[src/rtl/arch_defs_pkg.sv]
// Architectural definitions shared by the status register and branch evaluation:
// data width, status byte bit positions and the branch condition encoding.
package arch_defs_pkg;

    localparam int DATA_WIDTH   = 8;
    localparam int STATUS_C_BIT = 0;
    localparam int STATUS_Z_BIT = 1;
    localparam int STATUS_N_BIT = 2;

    typedef enum logic [2:0] {
        COND_ALWAYS = 3'd0,
        COND_Z      = 3'd1,
        COND_NZ     = 3'd2,
        COND_C      = 3'd3,
        COND_NC     = 3'd4,
        COND_N      = 3'd5,
        COND_NN     = 3'd6,
        COND_NEVER  = 3'd7
    } cond_e;

    // Zero-extend the {N,Z,C} triple into a status byte.
    function automatic logic [DATA_WIDTH-1:0] pack_status(input logic [2:0] flags);
        logic [DATA_WIDTH-1:0] s;
        s = '0;
        s[STATUS_N_BIT] = flags[STATUS_N_BIT];
        s[STATUS_Z_BIT] = flags[STATUS_Z_BIT];
        s[STATUS_C_BIT] = flags[STATUS_C_BIT];
        return s;
    endfunction

endpackage

[src/rtl/branch_cond_eval.sv]
// Combinational branch condition evaluation: (flags, cond_e) -> branch_taken.
module branch_cond_eval
    import arch_defs_pkg::*;
(
    input  logic [2:0] flags,
    input  cond_e      cond_sel,
    output logic       branch_taken
);

    always_comb begin
        branch_taken = 1'b0;
        unique case (cond_sel)
            COND_ALWAYS: branch_taken = 1'b1;
            COND_Z:      branch_taken = flags[STATUS_Z_BIT];
            COND_NZ:     branch_taken = ~flags[STATUS_Z_BIT];
            COND_C:      branch_taken = flags[STATUS_C_BIT];
            COND_NC:     branch_taken = ~flags[STATUS_C_BIT];
            COND_N:      branch_taken = flags[STATUS_N_BIT];
            COND_NN:     branch_taken = ~flags[STATUS_N_BIT];
            COND_NEVER:  branch_taken = 1'b0;
            default:     branch_taken = 1'b0;
        endcase
    end

endmodule

[src/rtl/status_flags_reg.sv]
// Architectural N/Z/C status register with ALU capture, SEC/CLC, PHP/PLP and branch evaluation.
// Define STATUS_REG_SHADOW_EN to add an interrupt shadow copy saved/restored by irq_entry/irq_return.
module status_flags_reg
    import arch_defs_pkg::*;
(
    input  logic                  clk,
    input  logic                  reset,
    input  logic                  alu_zero_flag,
    input  logic                  alu_carry_flag,
    input  logic                  alu_negative_flag,
    input  logic                  load_alu_flags,
    input  logic [2:0]            flag_mask,
    input  logic                  set_carry,
    input  logic                  clear_carry,
    input  logic                  load_from_bus,
    input  logic [DATA_WIDTH-1:0] bus_in,
    input  logic [2:0]            cond_sel,
    input  logic                  irq_entry,
    input  logic                  irq_return,
    output logic [DATA_WIDTH-1:0] status_out,
    output logic                  carry_flag,
    output logic                  zero_flag,
    output logic                  negative_flag,
    output logic                  branch_taken
);

    localparam logic [2:0] FLAGS_RST = 3'b010;

    logic [2:0] flags_q, flags_d;
    logic [2:0] alu_flags;
    logic       restore;
    logic [2:0] shadow_val;

    assign alu_flags = {alu_negative_flag, alu_zero_flag, alu_carry_flag};

`ifdef STATUS_REG_SHADOW_EN
    logic [2:0] shadow_q, shadow_d;

    always_comb begin
        shadow_d = shadow_q;
        // A simultaneous return wins: the shadow is being consumed, not refilled.
        if (irq_entry && !irq_return) shadow_d = flags_q;
    end

    always_ff @(posedge clk or posedge reset) begin
        if (reset) shadow_q <= FLAGS_RST;
        else       shadow_q <= shadow_d;
    end

    assign restore    = irq_return;
    assign shadow_val = shadow_q;
`else
    logic unused_irq;
    assign unused_irq = irq_entry ^ irq_return;
    assign restore    = 1'b0;
    assign shadow_val = FLAGS_RST;
`endif

    always_comb begin
        flags_d = flags_q;
        if (restore) begin
            flags_d = shadow_val;
        end else if (load_from_bus) begin
            flags_d = bus_in[2:0];
        end else begin
            if (load_alu_flags) begin
                for (int i = 0; i < 3; i++)
                    if (flag_mask[i]) flags_d[i] = alu_flags[i];
            end
            // Carry falls through to CLC/SEC when the ALU load leaves it unmasked.
            if (!(load_alu_flags && flag_mask[STATUS_C_BIT])) begin
                if (clear_carry)    flags_d[STATUS_C_BIT] = 1'b0;
                else if (set_carry) flags_d[STATUS_C_BIT] = 1'b1;
            end
        end
    end

    always_ff @(posedge clk or posedge reset) begin
        if (reset) flags_q <= FLAGS_RST;
        else       flags_q <= flags_d;
    end

    logic unused_bus;
    assign unused_bus = ^bus_in[DATA_WIDTH-1:3];

    assign status_out    = pack_status(flags_q);
    assign carry_flag    = flags_q[STATUS_C_BIT];
    assign zero_flag     = flags_q[STATUS_Z_BIT];
    assign negative_flag = flags_q[STATUS_N_BIT];

    branch_cond_eval u_branch_cond_eval (
        .flags        (flags_q),
        .cond_sel     (cond_e'(cond_sel)),
        .branch_taken (branch_taken)
    );

endmodule

[config.mk]
export PLATFORM = asap7
export DESIGN_NAME = status_flags_reg
export DESIGN_NICKNAME = d
export VERILOG_FILES = /design/src/rtl/arch_defs_pkg.sv /design/src/rtl/branch_cond_eval.sv /design/src/rtl/status_flags_reg.sv
export SDC_FILE = /design/constraint.sdc
export NUM_CORES = 1
export LEC_CHECK = 0
export BUFFER_PORTS_ARGS = -buffer_cell BUFx4_ASAP7_75t_R
export CAP_MARGIN = 20
export CORE_AREA = 3 3 7.1 7.3
export CORNER = TC
export CTS_CLUSTER_DIAMETER = 25
export DETAILED_ROUTE_END_ITERATION = 12
export DIE_AREA = 0 0 10.1 10.3
export GPL_ROUTABILITY_DRIVEN = 0
export PLACE_DENSITY = 0.67
export RECOVER_POWER = 100
export SLEW_MARGIN = 10
export SYNTH_ARGS = -nofsm -noshare
export SYNTH_HDL_FRONTEND = slang
export SYNTH_HIERARCHICAL = 1
export SYNTH_MINIMUM_KEEP_SIZE = 0
export SYNTH_SLANG_ARGS = --single-unit
[constraint.sdc]
# times in ps, capacitances in fF
create_clock -name clk -period 370 [get_ports clk]
set_clock_uncertainty 10 [all_clocks]
set_input_delay 74 -clock clk [delete_from_list [all_inputs] [get_ports clk]]
set_output_delay 74 -clock clk [all_outputs]
set_load 0.5 [all_outputs]
[asap7_excerpts/config.mk]
# From asap7/config.mk (excerpt)
# A value set with ?= is a default, which the design's own settings replace.
export DONT_USE_CELLS          = *x1p*_ASAP7* *xp*_ASAP7*
export DONT_USE_CELLS          += SDF* ICG*
export MIN_ROUTING_LAYER       ?= M2
export MIN_CLK_ROUTING_LAYER   ?= M4
export MAX_ROUTING_LAYER       ?= M7
[asap7_excerpts/tech.lef]
# From asap7/lef/asap7_tech_1x_201209.lef (excerpt)
LAYER M2
  TYPE ROUTING ;
  DIRECTION HORIZONTAL ;
  WIDTH 0.018 ;
  PITCH 0.045 0.036 ;
END M2
LAYER M3
  TYPE ROUTING ;
  DIRECTION VERTICAL ;
  PITCH 0.036 ;
  WIDTH 0.018 ;
END M3
LAYER M4
  TYPE ROUTING ;
  DIRECTION HORIZONTAL ;
  PITCH 0.048 ;
  WIDTH 0.024 ;
END M4
LAYER M5
  TYPE ROUTING ;
  DIRECTION VERTICAL ;
  PITCH 0.048 ;
  WIDTH 0.024 ;
END M5
LAYER M6
  TYPE ROUTING ;
  DIRECTION HORIZONTAL ;
  PITCH 0.064 ;
  WIDTH 0.032 ;
END M6
LAYER M7
  TYPE ROUTING ;
  DIRECTION VERTICAL ;
  PITCH 0.064 ;
  WIDTH 0.032 ;
  TYPE ROUTING ;
  DIRECTION VERTICAL ;
END M7
# From asap7/lef/asap7sc7p5t_28_R_1x_220121a.lef (excerpt)
SITE asap7sc7p5t
  CLASS CORE ;
  SIZE 0.054 BY 0.270 ;
END asap7sc7p5t
[asap7_excerpts/setRC.tcl]
# From asap7/setRC.tcl (excerpt)
# kohm/um and fF/um, for estimates until the routed wires are extracted.
set_layer_rc -layer M2 -resistance 4.62311E-02 -capacitance 1.84542E-01
set_layer_rc -layer M3 -resistance 3.63251E-02 -capacitance 1.53955E-01
set_layer_rc -layer M4 -resistance 2.03083E-02 -capacitance 1.89434E-01
set_layer_rc -layer M5 -resistance 1.93005E-02 -capacitance 1.71593E-01
set_layer_rc -layer M6 -resistance 1.18619E-02 -capacitance 1.76146E-01
set_layer_rc -layer M7 -resistance 1.25311E-02 -capacitance 1.47030E-01
set_wire_rc -signal -resistance 3.23151E-02 -capacitance 1.73323E-01
set_wire_rc -clock -resistance 5.13971E-02 -capacitance 1.44549E-01
[asap7_excerpts/cells.lib]
/* An excerpt, not the whole library; the values are those that the flow read. Cells: for some kinds
   of gate, the type with the most instances after synthesis (run 1). It also covers part of the
   worst setup path after layout (run 1). Delay tables are given for some arcs of that path. Further
   tables are examples, with their first few index points only. Units and nominal conditions, the
   same in each file, are given once. Everything else is left out. */
/* asap7/lib/NLDM/asap7sc7p5t_INVBUF_RVT_TT_nldm_220122.lib.gz */
library (asap7sc7p5t_INVBUF_RVT_TT_nldm_211120) {
  delay_model : table_lookup;
  capacitive_load_unit (1,ff);
  leakage_power_unit : "1pW";
  time_unit : "1ps";
  voltage_unit : "1V";
  nom_temperature : 25;
  nom_voltage : 0.7;
  operating_conditions (PVT_0P7V_25C) {
    process : 1;
    temperature : 25;
    voltage : 0.7;
  }
  power_lut_template (power_template_7x7_x1) {
    variable_1 : input_transition_time;
    variable_2 : total_output_net_capacitance;
  }
  cell (BUFx2_ASAP7_75t_R) {
    area : 0.0729;
    leakage_power () {
      value : 136.426;
    }
    pin (Y) {
      direction : output;
      function : "A";
      internal_power () {
        related_pin : "A";
        rise_power (power_template_7x7_x1) {
          index_1 ("5, 10, 20");
          index_2 ("1.44, 2.88");
          values ( \
            "0.173793, 0.182104", \
            "0.170148, 0.177769", \
            "0.162561, 0.167426" \
          );
        }
      }
    }
    pin (A) {
      direction : input;
      capacitance : 0.534279;
    }
  }
  cell (INVx1_ASAP7_75t_R) {
    area : 0.04374;
    leakage_power () {
      value : 51.1588;
    }
    pin (Y) {
      direction : output;
      function : "!A";
    }
    pin (A) {
      direction : input;
      capacitance : 0.619928;
    }
  }
}
/* asap7/lib/NLDM/asap7sc7p5t_OA_RVT_TT_nldm_211120.lib.gz */
library (asap7sc7p5t_OA_RVT_TT_nldm_211120) {
  lu_table_template (delay_template_7x7_x1) {
    variable_1 : input_net_transition;
    variable_2 : total_output_net_capacitance;
  }
  cell (OA21x2_ASAP7_75t_R) {
    area : 0.10206;
    pin (Y) {
      direction : output;
      function : "(A1 * B) + (A2 * B)";
      timing () {
        related_pin : "A1";
        timing_sense : positive_unate;
        timing_type : combinational;
        cell_fall (delay_template_7x7_x1) {
          index_1 ("5, 10, 20, 40, 80, 160, 320");
          index_2 ("1.44, 2.88, 5.76, 11.52, 23.04, 46.08, 92.16");
          values ( \
            "23.8591, 27.3456, 33.0815, 43.1277, 62.1637, 99.7438, 174.61", \
            "25.1168, 28.5936, 34.3381, 44.4101, 63.4601, 101.034, 175.903", \
            "27.6404, 31.1131, 36.8611, 46.9376, 66.0017, 103.549, 178.44", \
            "32.2388, 35.7356, 41.5246, 51.5884, 70.4543, 108.009, 182.874", \
            "39.1001, 42.8197, 48.804, 59.0562, 78.017, 115.582, 190.418", \
            "49.133, 53.105, 59.41, 69.9982, 89.3092, 126.96, 201.885", \
            "63.2581, 67.6833, 74.4906, 85.5832, 104.962, 142.539, 217.486" \
          );
        }
      }
    }
    pin (A1) {
      direction : input;
      capacitance : 0.554684;
    }
    pin (A2) {
      direction : input;
      capacitance : 0.584891;
    }
    pin (B) {
      direction : input;
      capacitance : 0.572654;
    }
  }
}
/* asap7/lib/NLDM/asap7sc7p5t_SEQ_RVT_TT_nldm_220123.lib */
library (asap7sc7p5t_SEQ_RVT_TT_nldm_220123) {
  lu_table_template (delay_template_7x7) {
    variable_1 : input_net_transition;
    variable_2 : total_output_net_capacitance;
  }
  power_lut_template (passive_power_template_7x1) {
    variable_1 : input_transition_time;
  }
  cell (DFFASRHQNx1_ASAP7_75t_R) {
    area : 0.37908;
    leakage_power () {
      value : 288.555;
    }
    pin (QN) {
      direction : output;
      function : "IQN";
      timing () {
        related_pin : "CLK";
        timing_sense : non_unate;
        timing_type : rising_edge;
        cell_fall (delay_template_7x7) {
          index_1 ("5, 10, 20, 40, 80, 160, 320");
          index_2 ("0.72, 1.44, 2.88, 5.76, 11.52, 23.04, 46.08");
          values ( \
            "52.3163, 58.133, 67.2161, 80.6453, 102.26, 141.037, 216.121", \
            "54.0278, 59.8579, 68.9454, 82.3745, 103.994, 142.767, 217.848", \
            "57.3852, 63.2169, 72.3062, 85.7377, 107.359, 146.133, 221.215", \
            "63.0432, 68.8819, 77.9739, 91.4094, 113.046, 151.79, 226.828", \
            "71.2421, 77.1001, 86.1947, 99.6339, 121.274, 160.028, 235.072", \
            "82.509, 88.3227, 97.4044, 110.844, 132.466, 171.227, 246.26", \
            "97.6352, 103.419, 112.47, 125.896, 147.549, 186.348, 261.403" \
          );
        }
      }
    }
    pin (CLK) {
      direction : input;
      capacitance : 0.462899;
      internal_power () {
        when : "(!D * !RESETN * !SETN * !QN)";
        rise_power (passive_power_template_7x1) {
          index_1 ("5, 10, 20");
          values ( \
            "0.267014, 0.264108, 0.259228" \
          );
        }
      }
    }
    pin (D) {
      direction : input;
      capacitance : 0.561679;
    }
    pin (RESETN) {
      direction : input;
      capacitance : 0.73979;
    }
    pin (SETN) {
      direction : input;
      capacitance : 1.07945;
    }
    ff (IQN,IQNN) {
      clear : "!SETN";
      clocked_on : "CLK";
      next_state : "!D";
      preset : "!RESETN";
    }
  }
}
/* asap7/lib/NLDM/asap7sc7p5t_SIMPLE_RVT_TT_nldm_211120.lib.gz */
library (asap7sc7p5t_SIMPLE_RVT_TT_nldm_211120) {
  cell (AND3x1_ASAP7_75t_R) {
    area : 0.08748;
    leakage_power () {
      value : 100.76;
    }
    pin (Y) {
      direction : output;
      function : "(A * B * C)";
    }
    pin (A) {
      direction : input;
      capacitance : 0.589755;
    }
    pin (B) {
      direction : input;
      capacitance : 0.553015;
    }
    pin (C) {
      direction : input;
      capacitance : 0.55229;
    }
  }
}
# Cells and area after synthesis (run 1), for the excerpt's cell types
# cell n area_um2
set synth_cells_by_type {}
lappend synth_cells_by_type {BUFx2 8 0.583}
lappend synth_cells_by_type {INVx1 7 0.306}
lappend synth_cells_by_type {AND3x1 5 0.437}
lappend synth_cells_by_type {DFFASRHQNx1 3 1.137}
lappend synth_cells_by_type {OA21x2 3 0.306}
lappend synth_cells_by_type {{types not in the excerpt (13)} 17 1.648}
lappend synth_cells_by_type {total 43 4.418}

# Worst setup path after layout (run 1), arc by arc
# Extracted parasitics: loads include the wires, and delays are computed at the effective capacitance, not at the whole load.
dict set report layout_launch {
  path_type {register to output}
  launch_clock_arrival_ps 34.0
}
# cell arc edges input_wire_delay_ps input_transition_ps fanout load_cap_fF cell_delay_ps
set layout_path_arcs {}
lappend layout_path_arcs {DFFASRHQNx1 {CLK -> QN} {rise -> fall} 0.0 9.4 2 1.96 62.8}
lappend layout_path_arcs {INVx1 {A -> Y} {fall -> rise} 0.2 32.2 4 2.46 23.4}
lappend layout_path_arcs {INVx1 {A -> Y} {rise -> fall} 0.1 29.2 1 0.58 10.8}
lappend layout_path_arcs {AND3x1 {C -> Y} {fall -> fall} 0.0 11.1 1 0.63 17.1}
lappend layout_path_arcs {OA21x2 {A1 -> Y} {fall -> fall} 0.0 7.6 1 0.59 22.5}
lappend layout_path_arcs {AO221x2 {C -> Y} {fall -> fall} 0.0 8.4 1 0.59 34.3}
lappend layout_path_arcs {BUFx4 {A -> Y} {fall -> fall} 0.0 11.4 1 0.81 25.8}
dict set report layout_path_end {
  arrival_time_ps 231.1
  required_time_ps 286.0
  path_slack_ps 54.9
}

==> tab_implementation.tex, run 1 <==
\begin{tabular}{lr}
\hline
Metric & Value \\
\hline
\multicolumn{2}{l}{\textbf{Final layout}} \\
\quad Layout Cell Area excl Fill & 7.611 um2 \\
\quad Antenna Diode Count & 0 \\
\quad Flip-flop count of the largest register, all copies and words added & 3 \\
\quad Fill cell instance count of the final layout & 94 \\
\quad Relative area change from synthesis to final layout & 72.27\% \\
\quad Non-filler cells in the finished layout & 98 \\
\quad Share of final-layout standard cells stronger than drive strength 1 & 54.41\% \\
\quad Register with the most flip-flops & flags\_q \\
\quad Largest regs & flags\_q (3) \\
\quad Post-layout net count & 94 \\
\multicolumn{2}{l}{\textbf{Route}} \\
\quad Top routing layer used & M5 \\
\quad Total iterations of the first detailed-routing run & 2 \\
\quad Routed length on M4 & 62 um \\
\quad Routed WL & 161 um \\
\quad Final ANT Viol Nets & 0 \\
\quad Via count normalized by instance count & 4.204 \\
\quad Iteration-0 DRC Markers & 8 \\
\quad M2 layer wirelength in the final routing & 38 um \\
\quad DRC violations left & 0 \\
\quad Number of vias after detailed routing & 412 \\
\quad M3 Routed Length & 48 um \\
\quad Post-detailed-route wirelength per cell & 1.643 um \\
\multicolumn{2}{l}{\textbf{Critical path}} \\
\quad Worst reg2reg path depth & 3 \\
\quad Crit path launch type & register \\
\quad Type of the worst setup path & register to output pin \\
\quad Critical Path Max Stage Delay & 63 ps \\
\quad Setup slack, reg-to-reg & 205 ps \\
\quad Maximum net fanout on the critical path & 4 \\
\quad Critical path cell sequence & INVx1 > INVx1 > AND3x1 > OA21x2 > AO221x2 > BUFx4 \\
\quad Beginning of the worst register-to-register path & flags\_q[0] \\
\quad Most frequent CP cell & INVx1 \\
\quad Reg2reg end & flags\_q[0] \\
\quad CP bufs+invs & 3 \\
\quad Start point of the critical path & flags\_q[2] \\
\quad Arrival time worst endpoint & 231 ps \\
\quad CP endpoint kind & output pin \\
\quad Slowest cell on the critical path & DFFASRHQNx1 \\
\quad Cell type group with the largest total delay on the critical path & flip-flops \\
\quad Critical Path RT & 286 ps \\
\multicolumn{2}{l}{\textbf{Synthesis}} \\
\quad Synthesized-area fraction occupied by xor and xnor cells & 0\% \\
\quad Share of synthesized cell area in and, or, nand and nor gates & 18.48\% \\
\quad Complex-gate fraction of the synthesized area & 27.39\% \\
\quad Mean instance size in the synthesized netlist & 0.1027 um2 \\
\quad Fraction of the mapped netlist area in adder cells & 0\% \\
\quad Synthesized cell area & 4.418 um2 \\
\quad Synth warn & 33 \\
\quad Number of register bits inferred by synthesis & 3 \\
\quad Count of mapped cells out of synthesis & 43 \\
\quad Count of cell types in the netlist & 18 \\
\quad Largest family of logic cells by synthesized area & compound AO/OA/AOI/OAI gates \\
\quad Register area share after synthesis & 25.74\% \\
\multicolumn{2}{l}{\textbf{GRT}} \\
\quad Vias in the first global route & 449 \\
\quad Overall global routing resource usage & 2.048\% \\
\quad First-pass GRT wire length & 245 um \\
\quad Pin count of the biggest net entering global routing & 7 \\
\quad Remaining Overflow, GRT & 0 \\
\multicolumn{2}{l}{\textbf{Floorplan}} \\
\quad Die Height & 10.30 um \\
\quad Die area & 104.0 um2 \\
\quad Number of I/O pins & 37 \\
\quad Num rows & 15 \\
\quad Effective utilization at floorplan & 26.94\% \\
\quad Chip width & 10.10 um \\
\quad Placeable Area & 16.40 um2 \\
\multicolumn{2}{l}{\textbf{CTS}} \\
\quad Cts hold-fix bufs & 0 \\
\quad Num Clock Sinks & 3 \\
\quad Skew-Pair Late Insertion Delay & 34 ps \\
\quad CTS root buf & BUFx2 \\
\quad Total CTS buffers & 3 \\
\quad Clock transition at the registers of the reported paths & 9 ps \\
\quad Cells resized by post-CTS repair & 0 \\
\quad Clock tree from TritonCTS & done \\
\quad Count of buffers added by post-CTS timing repair for setup & 0 \\
\quad CTS max path bufs & 2 \\
\quad H-tree depth & 1 \\
\multicolumn{2}{l}{\textbf{STA}} \\
\quad Smallest hold slack & 38.78 ps \\
\quad Hold violation count in the final report & 0 \\
\quad Post-layout min period & 315.1 ps \\
\quad Number of endpoints failing setup at the final stage & 0 \\
\quad Sum Neg Setup Slack & 0 ps \\
\quad Transition time at the pin with the least slew margin & 37.19 ps \\
\quad RSZ-0062 raised after global routing & no \\
\quad Headroom to the max-slew limit & 88.38\% \\
\quad Maximum frequency from static timing analysis & 3174 MHz \\
\quad Max-slew violations & 0 \\
\quad Share of the clock period used by the worst path after layout & 85.15\% \\
\multicolumn{2}{l}{\textbf{Power and ir drop}} \\
\quad Internal Power & 30.91 uW \\
\quad Peak supply drop & 0.9228 mV \\
\quad Switching power total & 11.57 uW \\
\quad Clock network fraction of total power & 36.8\% \\
\quad Leakage & 0.005632 uW \\
\quad Power Density & 5583 nW/um2 \\
\quad Part of the power in registers & 22.6\% \\
\quad Combinational group share of total power & 40.6\% \\
\quad Switching portion of total power & 27.23\% \\
\multicolumn{2}{l}{\textbf{Place}} \\
\quad Number of buffers inserted by port buffering & 24 \\
\quad Cell area after placement & 7.334 um2 \\
\quad Placed cells & 94 \\
\quad Detail Placement HPWL & 153.1 um \\
\multicolumn{2}{l}{\textbf{Min path}} \\
\quad Type of the tightest min-delay check & input pin to asynchronous set/reset pin \\
\multicolumn{2}{l}{\textbf{Run status}} \\
\quad Status & finished, final reports clean \\
\multicolumn{2}{l}{\textbf{Job}} \\
\quad Max-cap viol count & 0 \\
\hline
\end{tabular}
==> metrics by stage <==
stage	total power, uW	utilization, %	setup slack [ps]
2_1_floorplan	18.75	-	123.1
3_3_place_gp	27.22	44.71	82.26
3_5_place_dp	27.34	44.71	81.19
4_1_cts	43.25	46.49	51.41
5_1_grt	44.90	46.40	43.20
6_report	42.49	46.40	54.94
==> worst register-to-register path, stage delays in order, from the launching register on <==
cell and delay (ps):
DFFASRHQNx1 53, INVx1 24, OA211x2 33, AO221x2 28
==> placed cells by master, fill, tap and decap left out <==
master | netlist | routed
AO221x2 | 2 | 2
BUFx2 | 8 | 4
BUFx4 | 0 | 24
OA211x2 | 1 | 1
OA21x2 | 3 | 3
NAND2x1 | 1 | 1
AO21x1 | 1 | 1
TIELOx1 | 1 | 5
DFFASRHQNx1 | 3 | 3
INVx3 | 1 | 1
AOI21x1 | 2 | 2
OAI22x1 | 1 | 1
AND3x1 | 5 | 5
INVx1 | 7 | 8
AND4x2 | 1 | 1
TIEHIx1 | 1 | 3
INVx2 | 2 | 1
OR3x1 | 2 | 2
==> cells by family (layout without fill, tap and decap cells) <==
family	after synthesis	in the layout
AND/OR/NAND/NOR	9	9
flip-flops	3	3
buffers and inverters	19	38
AO/OA/AOI/OAI	10	10
other	2	8
==> metal layers <==
metal | up-vias | GRT usage (%)
M7 | - | 0
M5 | 0 | 1.216
M4 | 11 | 4.479
M2 | 183 | 2.578
M1 | 174 | -
M6 | 0 | 0
M3 | 44 | 2.496
==> cell usage after synthesis (all sizes together) <==
| library cell | n | share of area (%) |
|---|---|---|
| OAI22 | 1 | 3.3 |
| OA211 | 1 | 2.6 |
| TIEHI | 1 | 0.99 |
| AO21 | 1 | 2.0 |
| OR3 | 2 | 4.0 |
| AOI21 | 2 | 5.3 |
| BUF | 9 | 15 |
| AND3 | 5 | 9.9 |
| TIELO | 1 | 0.99 |
| DFFASRHQN | 3 | 26 |
| AO221 | 2 | 7.3 |
| INV | 10 | 11 |
| NAND2 | 1 | 2.0 |
| AND4 | 1 | 2.6 |
| OA21 | 3 | 6.9 |
==> power by group through the flow <==
stage / Combinational, uW / Clock (uW) / Sequential [uW]
2_1_floorplan: 9.03 / 0 / 9.73
3_3_place_gp: 17.4 / 0 / 9.83
3_5_place_dp: 17.5 / 0 / 9.82
4_1_cts: 17.5 / 16.0 / 9.70
5_1_grt: 18.4 / 16.8 / 9.69
6_report: 17.2 / 15.7 / 9.59
==> worst max path at each step <==
stage          cells after the start  slack, ps           end
2_1_floorplan                      5        123  branch_taken
3_3_place_gp                       6         82  branch_taken
3_5_place_dp                       6         81  branch_taken
5_1_grt                            6         43  branch_taken
4_1_cts                            6         51  branch_taken
6_report                           6         55  branch_taken
==> layout make-up <==
type	instances	area, um2	share of cell area, %
Timing Repair Buffer	24	2.449	32.18
Multi-Input combinational cell	19	2.027	26.63
Tap cell	30	0.8748	11.49
Clock buffer	4	0.2916	3.831
Sequential cell	3	1.137	14.94
Tie cell	8	0.3499	4.598
Inverter	10	0.4811	6.322
Power figures use the tool's default switching activity.
==> run 2: changes to the inputs <==
- CELL_PAD_IN_SITES_DETAIL_PLACEMENT: unset -> 1
- CELL_PAD_IN_SITES_GLOBAL_PLACEMENT: unset -> 1
- CORE_AREA: 3 3 7.1 7.3 -> unset
- CORE_ASPECT_RATIO: unset -> 0.9
- CORE_MARGIN: unset -> 3
- CORE_UTILIZATION: unset -> 24
- DIE_AREA: 0 0 10.1 10.3 -> unset
- PLACE_DENSITY: 0.67 -> 0.86
==> run 2 against run 1 <==
Clock power up 3%; highest routed layer unchanged; non-clock buffer count unchanged; sequential share of layout area up 0.12 points; global-route usage increased by 0.077 points; largest power group unchanged; critical path type unchanged.
==> tab_implementation.tex, run 2 (synthesis gave the netlist of run 1 again) <==
\begin{tabular}{lr}
\hline
Metric & Value \\
\hline
\multicolumn{2}{l}{\textbf{Run status}} \\
\quad Status & finished, final reports clean \\
\multicolumn{2}{l}{\textbf{Power and ir drop}} \\
\quad Leakage & 0.005632 uW \\
\quad Clock network fraction of total power & 37.7\% \\
\quad Peak supply drop & 0.9931 mV \\
\quad Combinational group share of total power & 40.0\% \\
\quad Power Density & 5706 nW/um2 \\
\quad Part of the power in registers & 22.3\% \\
\quad Switching portion of total power & 28.25\% \\
\quad Internal Power & 30.92 uW \\
\quad Sum of internal, switching and leakage power & 43.10 uW \\
\quad Switching power total & 12.17 uW \\
\multicolumn{2}{l}{\textbf{Critical path}} \\
\quad Most frequent CP cell & INVx1 \\
\quad Arrival time worst endpoint & 233 ps \\
\quad CP bufs+invs & 3 \\
\quad Slowest cell on the critical path & DFFASRHQNx1 \\
\quad Cell type group with the largest total delay on the critical path & flip-flops \\
\quad Crit path launch type & register \\
\quad Critical Path Max Stage Delay & 64 ps \\
\quad Critical Path RT & 286 ps \\
\quad Type of the worst setup path & register to output pin \\
\quad CP endpoint kind & output pin \\
\quad Maximum net fanout on the critical path & 4 \\
\quad Critical path cell sequence & INVx1 > INVx1 > AND3x1 > OA21x2 > AO221x2 > BUFx4 \\
\multicolumn{2}{l}{\textbf{CTS}} \\
\quad Count of buffers added by post-CTS timing repair for setup & 0 \\
\quad Clock transition at the registers of the reported paths & 10 ps \\
\quad Skew-Pair Late Insertion Delay & 35 ps \\
\quad CTS root buf & BUFx2 \\
\quad CTS max path bufs & 2 \\
\quad Cells resized by post-CTS repair & 0 \\
\quad H-tree depth & 1 \\
\quad Num Clock Sinks & 3 \\
\quad Total CTS buffers & 3 \\
\quad Cts hold-fix bufs & 0 \\
\quad Clock tree from TritonCTS & done \\
\multicolumn{2}{l}{\textbf{Place}} \\
\quad Number of buffers inserted by port buffering & 24 \\
\quad Detail Placement HPWL & 163.6 um \\
\quad Cell area after placement & 7.275 um2 \\
\multicolumn{2}{l}{\textbf{Route}} \\
\quad Number of vias after detailed routing & 430 \\
\quad M3 Routed Length & 48 um \\
\quad Via count normalized by instance count & 4.479 \\
\quad Routed WL & 172 um \\
\quad Iteration-0 DRC Markers & 15 \\
\quad Total iterations of the first detailed-routing run & 4 \\
\quad M2 layer wirelength in the final routing & 49 um \\
\quad Post-detailed-route wirelength per cell & 1.792 um \\
\quad Routed length on M4 & 53 um \\
\quad DRC violations left & 0 \\
\quad Final ANT Viol Nets & 0 \\
\multicolumn{2}{l}{\textbf{Final layout}} \\
\quad Most common cell after layout, fill and taps aside & BUFx4 \\
\quad Commonest non-fill, non-tap cells in the layout & 24 x BUFx4, 8 x INVx1, 5 x AND3x1, 5 x TIELOx1, 4 x BUFx2 \\
\quad Largest regs & flags\_q (3) \\
\quad Antenna Diode Count & 0 \\
\quad Flip-flop count of the largest register, all copies and words added & 3 \\
\quad Post-layout net count & 94 \\
\quad Layout Cell Area excl Fill & 7.552 um2 \\
\quad Fill cell instance count of the final layout & 138 \\
\quad Register with the most flip-flops & flags\_q \\
\quad Share of final-layout standard cells stronger than drive strength 1 & 54.41\% \\
\quad Relative area change from synthesis to final layout & 70.95\% \\
\multicolumn{2}{l}{\textbf{STA}} \\
\quad Post-layout min period & 317.4 ps \\
\quad Headroom to the max-slew limit & 88.63\% \\
\quad Max-slew violations & 0 \\
\quad Maximum frequency from static timing analysis & 3151 MHz \\
\quad RSZ-0062 raised after global routing & no \\
\quad Hold violation count in the final report & 0 \\
\quad Number of endpoints failing setup at the final stage & 0 \\
\quad Transition time at the pin with the least slew margin & 36.38 ps \\
\quad Share of the clock period used by the worst path after layout & 85.78\% \\
\quad Sum Neg Setup Slack & 0 ps \\
\multicolumn{2}{l}{\textbf{GRT}} \\
\quad Vias in the first global route & 456 \\
\quad First-pass GRT wire length & 257 um \\
\quad Pin count of the biggest net entering global routing & 7 \\
\quad Overall global routing resource usage & 2.125\% \\
\quad Remaining Overflow, GRT & 0 \\
\multicolumn{2}{l}{\textbf{Job}} \\
\quad Max-cap viol count & 0 \\
\multicolumn{2}{l}{\textbf{Floorplan}} \\
\quad Effective utilization at floorplan & 26.08\% \\
\quad Die area & 106.0 um2 \\
\quad Chip width & 10.52 um \\
\quad Die Height & 10.07 um \\
\quad Number of I/O pins & 37 \\
\quad Num rows & 14 \\
\quad Placeable Area & 16.94 um2 \\
\multicolumn{2}{l}{\textbf{Min path}} \\
\quad Type of the tightest min-delay check & input pin to asynchronous set/reset pin \\
\hline
\end{tabular}
## run 2: path summary, 6_finish.rpt
kind	from	endpoint	slack, ps	cells after the start
worst max register to register	flags_q[0]	flags_q[0]	204	3
worst min register to register	flags_q[1]	flags_q[1]	89	3
worst max-delay path	flags_q[2]	branch_taken	53	6
max in group asynchronous	reset	flags_q[1]	286	2
min in group clk	bus_in[2]	flags_q[2]	61	2
worst min-delay path	reset	flags_q[0]	38	2
## run 2: per-layer routing
layer,GRT usage [%],part of all wire (%),vias to the layer above
M7,0,0,-
M3,2.757,28,43
M1,-,-,174
M5,1.593,12,0
M4,3.917,31,15
M6,0,0,0
M2,2.745,28,198
## run 2: cell type report
class | instances | area [um2] | area share (%)
Timing Repair Buffer | 24 | 2.449 | 32.43
Clock buffer | 4 | 0.2916 | 3.861
Sequential cell | 3 | 1.137 | 15.06
Multi-Input combinational cell | 19 | 2.027 | 26.83
Inverter | 10 | 0.4811 | 6.371
Tap cell | 28 | 0.8165 | 10.81
Tie cell | 8 | 0.3499 | 4.633
## run 2: per-stage QoR
| step | utilization [%] | hold slack, ps | cells | setup WS (ps) |
|---|---|---|---|---|
| final | 44.58 | 37.81 | 96 | 52.61 |
| after floorplan | - | 50.01 | 49 | 123.1 |
| after global routing | 44.58 | 37.93 | 96 | 42.81 |
| after detailed placement | 42.94 | 76.84 | 92 | 80.76 |
| after global placement | 42.94 | 76.25 | 92 | 81.45 |
| after CTS | 44.66 | 38.51 | 96 | 48.98 |
## run 2: power groups by stage
stage | sequential [uW] | combinational, uW | clock, uW
4_1_cts | 9.72 | 17.6 | 16.5
6_report | 9.61 | 17.2 | 16.2
5_1_grt | 9.69 | 18.5 | 17.1
2_1_floorplan | 9.73 | 9.03 | 0
3_5_place_dp | 9.85 | 17.6 | 0
3_3_place_gp | 9.81 | 17.4 | 0
==> run 3: changes to the inputs <==
- CELL_PAD_IN_SITES_DETAIL_PLACEMENT: 1 -> 0
- GPL_TIMING_DRIVEN: unset -> 1
==> run 3 against run 2 <==
Routed wire length is 6.4% lower; worst hold slack improved by 1.6 ps; via count is 4.7% lower; global-route usage shrank 0.16 points; maximum frequency up 0.31%; clock power shrank 3%; setup slack improved by 0.97 ps; power is 1.4% lower; combinational power hardly changed.
==> tab_implementation.tex, run 3 (synthesis gave the netlist of run 1 again) <==
\begin{tabular}{lr}
\hline
Metric & Value \\
\hline
\multicolumn{2}{l}{\textbf{Route}} \\
\quad Routed WL & 161 um \\
\quad Total iterations of the first detailed-routing run & 2 \\
\quad Post-detailed-route wirelength per cell & 1.677 um \\
\quad Number of vias after detailed routing & 410 \\
\quad Iteration-0 DRC Markers & 15 \\
\quad Via count normalized by instance count & 4.271 \\
\quad DRC violations left & 0 \\
\quad Final ANT Viol Nets & 0 \\
\multicolumn{2}{l}{\textbf{Run status}} \\
\quad Status & finished, final reports clean \\
\multicolumn{2}{l}{\textbf{Critical path}} \\
\quad Setup slack, reg-to-reg & 205 ps \\
\quad Critical path cell sequence & INVx1 > INVx1 > AND3x1 > OA21x2 > AO221x2 > BUFx4 \\
\quad Crit path launch type & register \\
\quad Most frequent CP cell & INVx1 \\
\quad Slowest cell on the critical path & DFFASRHQNx1 \\
\quad Cell type group with the largest total delay on the critical path & flip-flops \\
\quad Type of the worst setup path & register to output pin \\
\quad Critical Path Max Stage Delay & 63 ps \\
\quad Arrival time worst endpoint & 232 ps \\
\quad Maximum net fanout on the critical path & 4 \\
\quad CP endpoint kind & output pin \\
\quad Critical Path RT & 286 ps \\
\quad CP bufs+invs & 3 \\
\multicolumn{2}{l}{\textbf{CTS}} \\
\quad Count of buffers added by post-CTS timing repair for setup & 0 \\
\quad Cts hold-fix bufs & 0 \\
\quad Clock tree from TritonCTS & done \\
\quad Num Clock Sinks & 3 \\
\quad H-tree depth & 1 \\
\quad CTS root buf & BUFx2 \\
\quad CTS max path bufs & 2 \\
\quad Cells resized by post-CTS repair & 0 \\
\quad Total CTS buffers & 3 \\
\quad Skew-Pair Late Insertion Delay & 34 ps \\
\quad Clock transition at the registers of the reported paths & 9 ps \\
\multicolumn{2}{l}{\textbf{Floorplan}} \\
\quad Die Height & 10.07 um \\
\quad Num rows & 14 \\
\quad Effective utilization at floorplan & 26.08\% \\
\quad Chip width & 10.52 um \\
\quad Placeable Area & 16.94 um2 \\
\quad Number of I/O pins & 37 \\
\quad Die area & 106.0 um2 \\
\multicolumn{2}{l}{\textbf{Final layout}} \\
\quad Share of final-layout standard cells stronger than drive strength 1 & 54.41\% \\
\quad Antenna Diode Count & 0 \\
\quad Commonest non-fill, non-tap cells in the layout & 24 x BUFx4, 8 x INVx1, 5 x AND3x1, 5 x TIELOx1, 4 x BUFx2 \\
\quad Relative area change from synthesis to final layout & 70.95\% \\
\quad Post-layout net count & 94 \\
\quad Largest regs & flags\_q (3) \\
\quad Layout Cell Area excl Fill & 7.552 um2 \\
\quad Most common cell after layout, fill and taps aside & BUFx4 \\
\quad Utilization after layout & 44.58\% \\
\quad Flip-flop count of the largest register, all copies and words added & 3 \\
\quad Register with the most flip-flops & flags\_q \\
\quad Non-filler cells in the finished layout & 96 \\
\multicolumn{2}{l}{\textbf{STA}} \\
\quad Transition time at the pin with the least slew margin & 36.41 ps \\
\quad RSZ-0062 raised after global routing & no \\
\quad Headroom to the max-slew limit & 88.62\% \\
\quad Sum Neg Setup Slack & 0 ps \\
\quad Hold violation count in the final report & 0 \\
\quad Max-slew violations & 0 \\
\quad Number of endpoints failing setup at the final stage & 0 \\
\quad Share of the clock period used by the worst path after layout & 85.52\% \\
\quad Fin worst setup slack & 53.58 ps \\
\quad Maximum frequency from static timing analysis & 3160 MHz \\
\quad Post-layout min period & 316.4 ps \\
\multicolumn{2}{l}{\textbf{GRT}} \\
\quad Vias in the first global route & 433 \\
\quad Overall global routing resource usage & 1.961\% \\
\quad Remaining Overflow, GRT & 0 \\
\quad Pin count of the biggest net entering global routing & 7 \\
\quad First-pass GRT wire length & 237 um \\
\multicolumn{2}{l}{\textbf{Job}} \\
\quad Max-cap viol count & 0 \\
\multicolumn{2}{l}{\textbf{Place}} \\
\quad Detail Placement HPWL & 154.4 um \\
\quad Number of buffers inserted by port buffering & 24 \\
\quad Worst slack after detailed placement & 81.57 ps \\
\quad Cell area after placement & 7.275 um2 \\
\quad Placed cells & 92 \\
\multicolumn{2}{l}{\textbf{Min path}} \\
\quad Type of the tightest min-delay check & input pin to asynchronous set/reset pin \\
\multicolumn{2}{l}{\textbf{Power and ir drop}} \\
\quad Power Density & 5624 nW/um2 \\
\quad Leakage & 0.005632 uW \\
\quad Peak supply drop & 1.042 mV \\
\hline
\end{tabular}
==> run 3: cell counts in the layout (fill, tap and decap cells not counted) <==
Identical to the previous run, type by type.
==> run 3: report_power, final <==
| group | total (uW) | switching [uW] | internal [uW] |
|---|---|---|---|
| sequential | 9.61 | 0.591 | 9.01 |
| clock | 15.7 | 4.91 | 10.8 |
| combinational | 17.2 | 6.06 | 11.1 |
==> run 3: per-layer routing <==
| layer | routed length [um] | GRT usage (%) |
|---|---|---|
| M7 | 0 | 0 |
| M6 | 0 | 0 |
| M5 | 15 | 1.204 |
| M4 | 52 | 3.842 |
| M3 | 43 | 2.293 |
| M2 | 48 | 2.839 |
==> run 3: final cells by class <==
class / instances / area [um2]
Fill cell: 110 / 9.390
Clock buffer: 4 / 0.2916
Tie cell: 8 / 0.3499
Multi-Input combinational cell: 19 / 2.027
Inverter: 10 / 0.4811
Timing Repair Buffer: 24 / 2.449
Sequential cell: 3 / 1.137
Tap cell: 28 / 0.8165
==> run 3: metrics by stage <==
step | hold WS (ps) | power, uW
floorplan | 50.01 | 18.75
global placement | 76.25 | 27.23
detailed placement | 76.66 | 27.32
CTS | 39.62 | 43.16
global route | 39.81 | 44.61
finish | 39.46 | 42.48
==> run 3: path summary, 6_finish.rpt <==
path | endpoint | startpoint | cells past startpoint
setup / recovery | branch_taken | flags_q[2] | 6
hold / removal | flags_q[0] | reset | 2
max in group asynchronous | flags_q[1] | reset | 2
setup reg to reg | flags_q[0] | flags_q[0] | 3
min in group clk | flags_q[2] | bus_in[2] | 2
hold reg to reg | flags_q[1] | flags_q[1] | 3
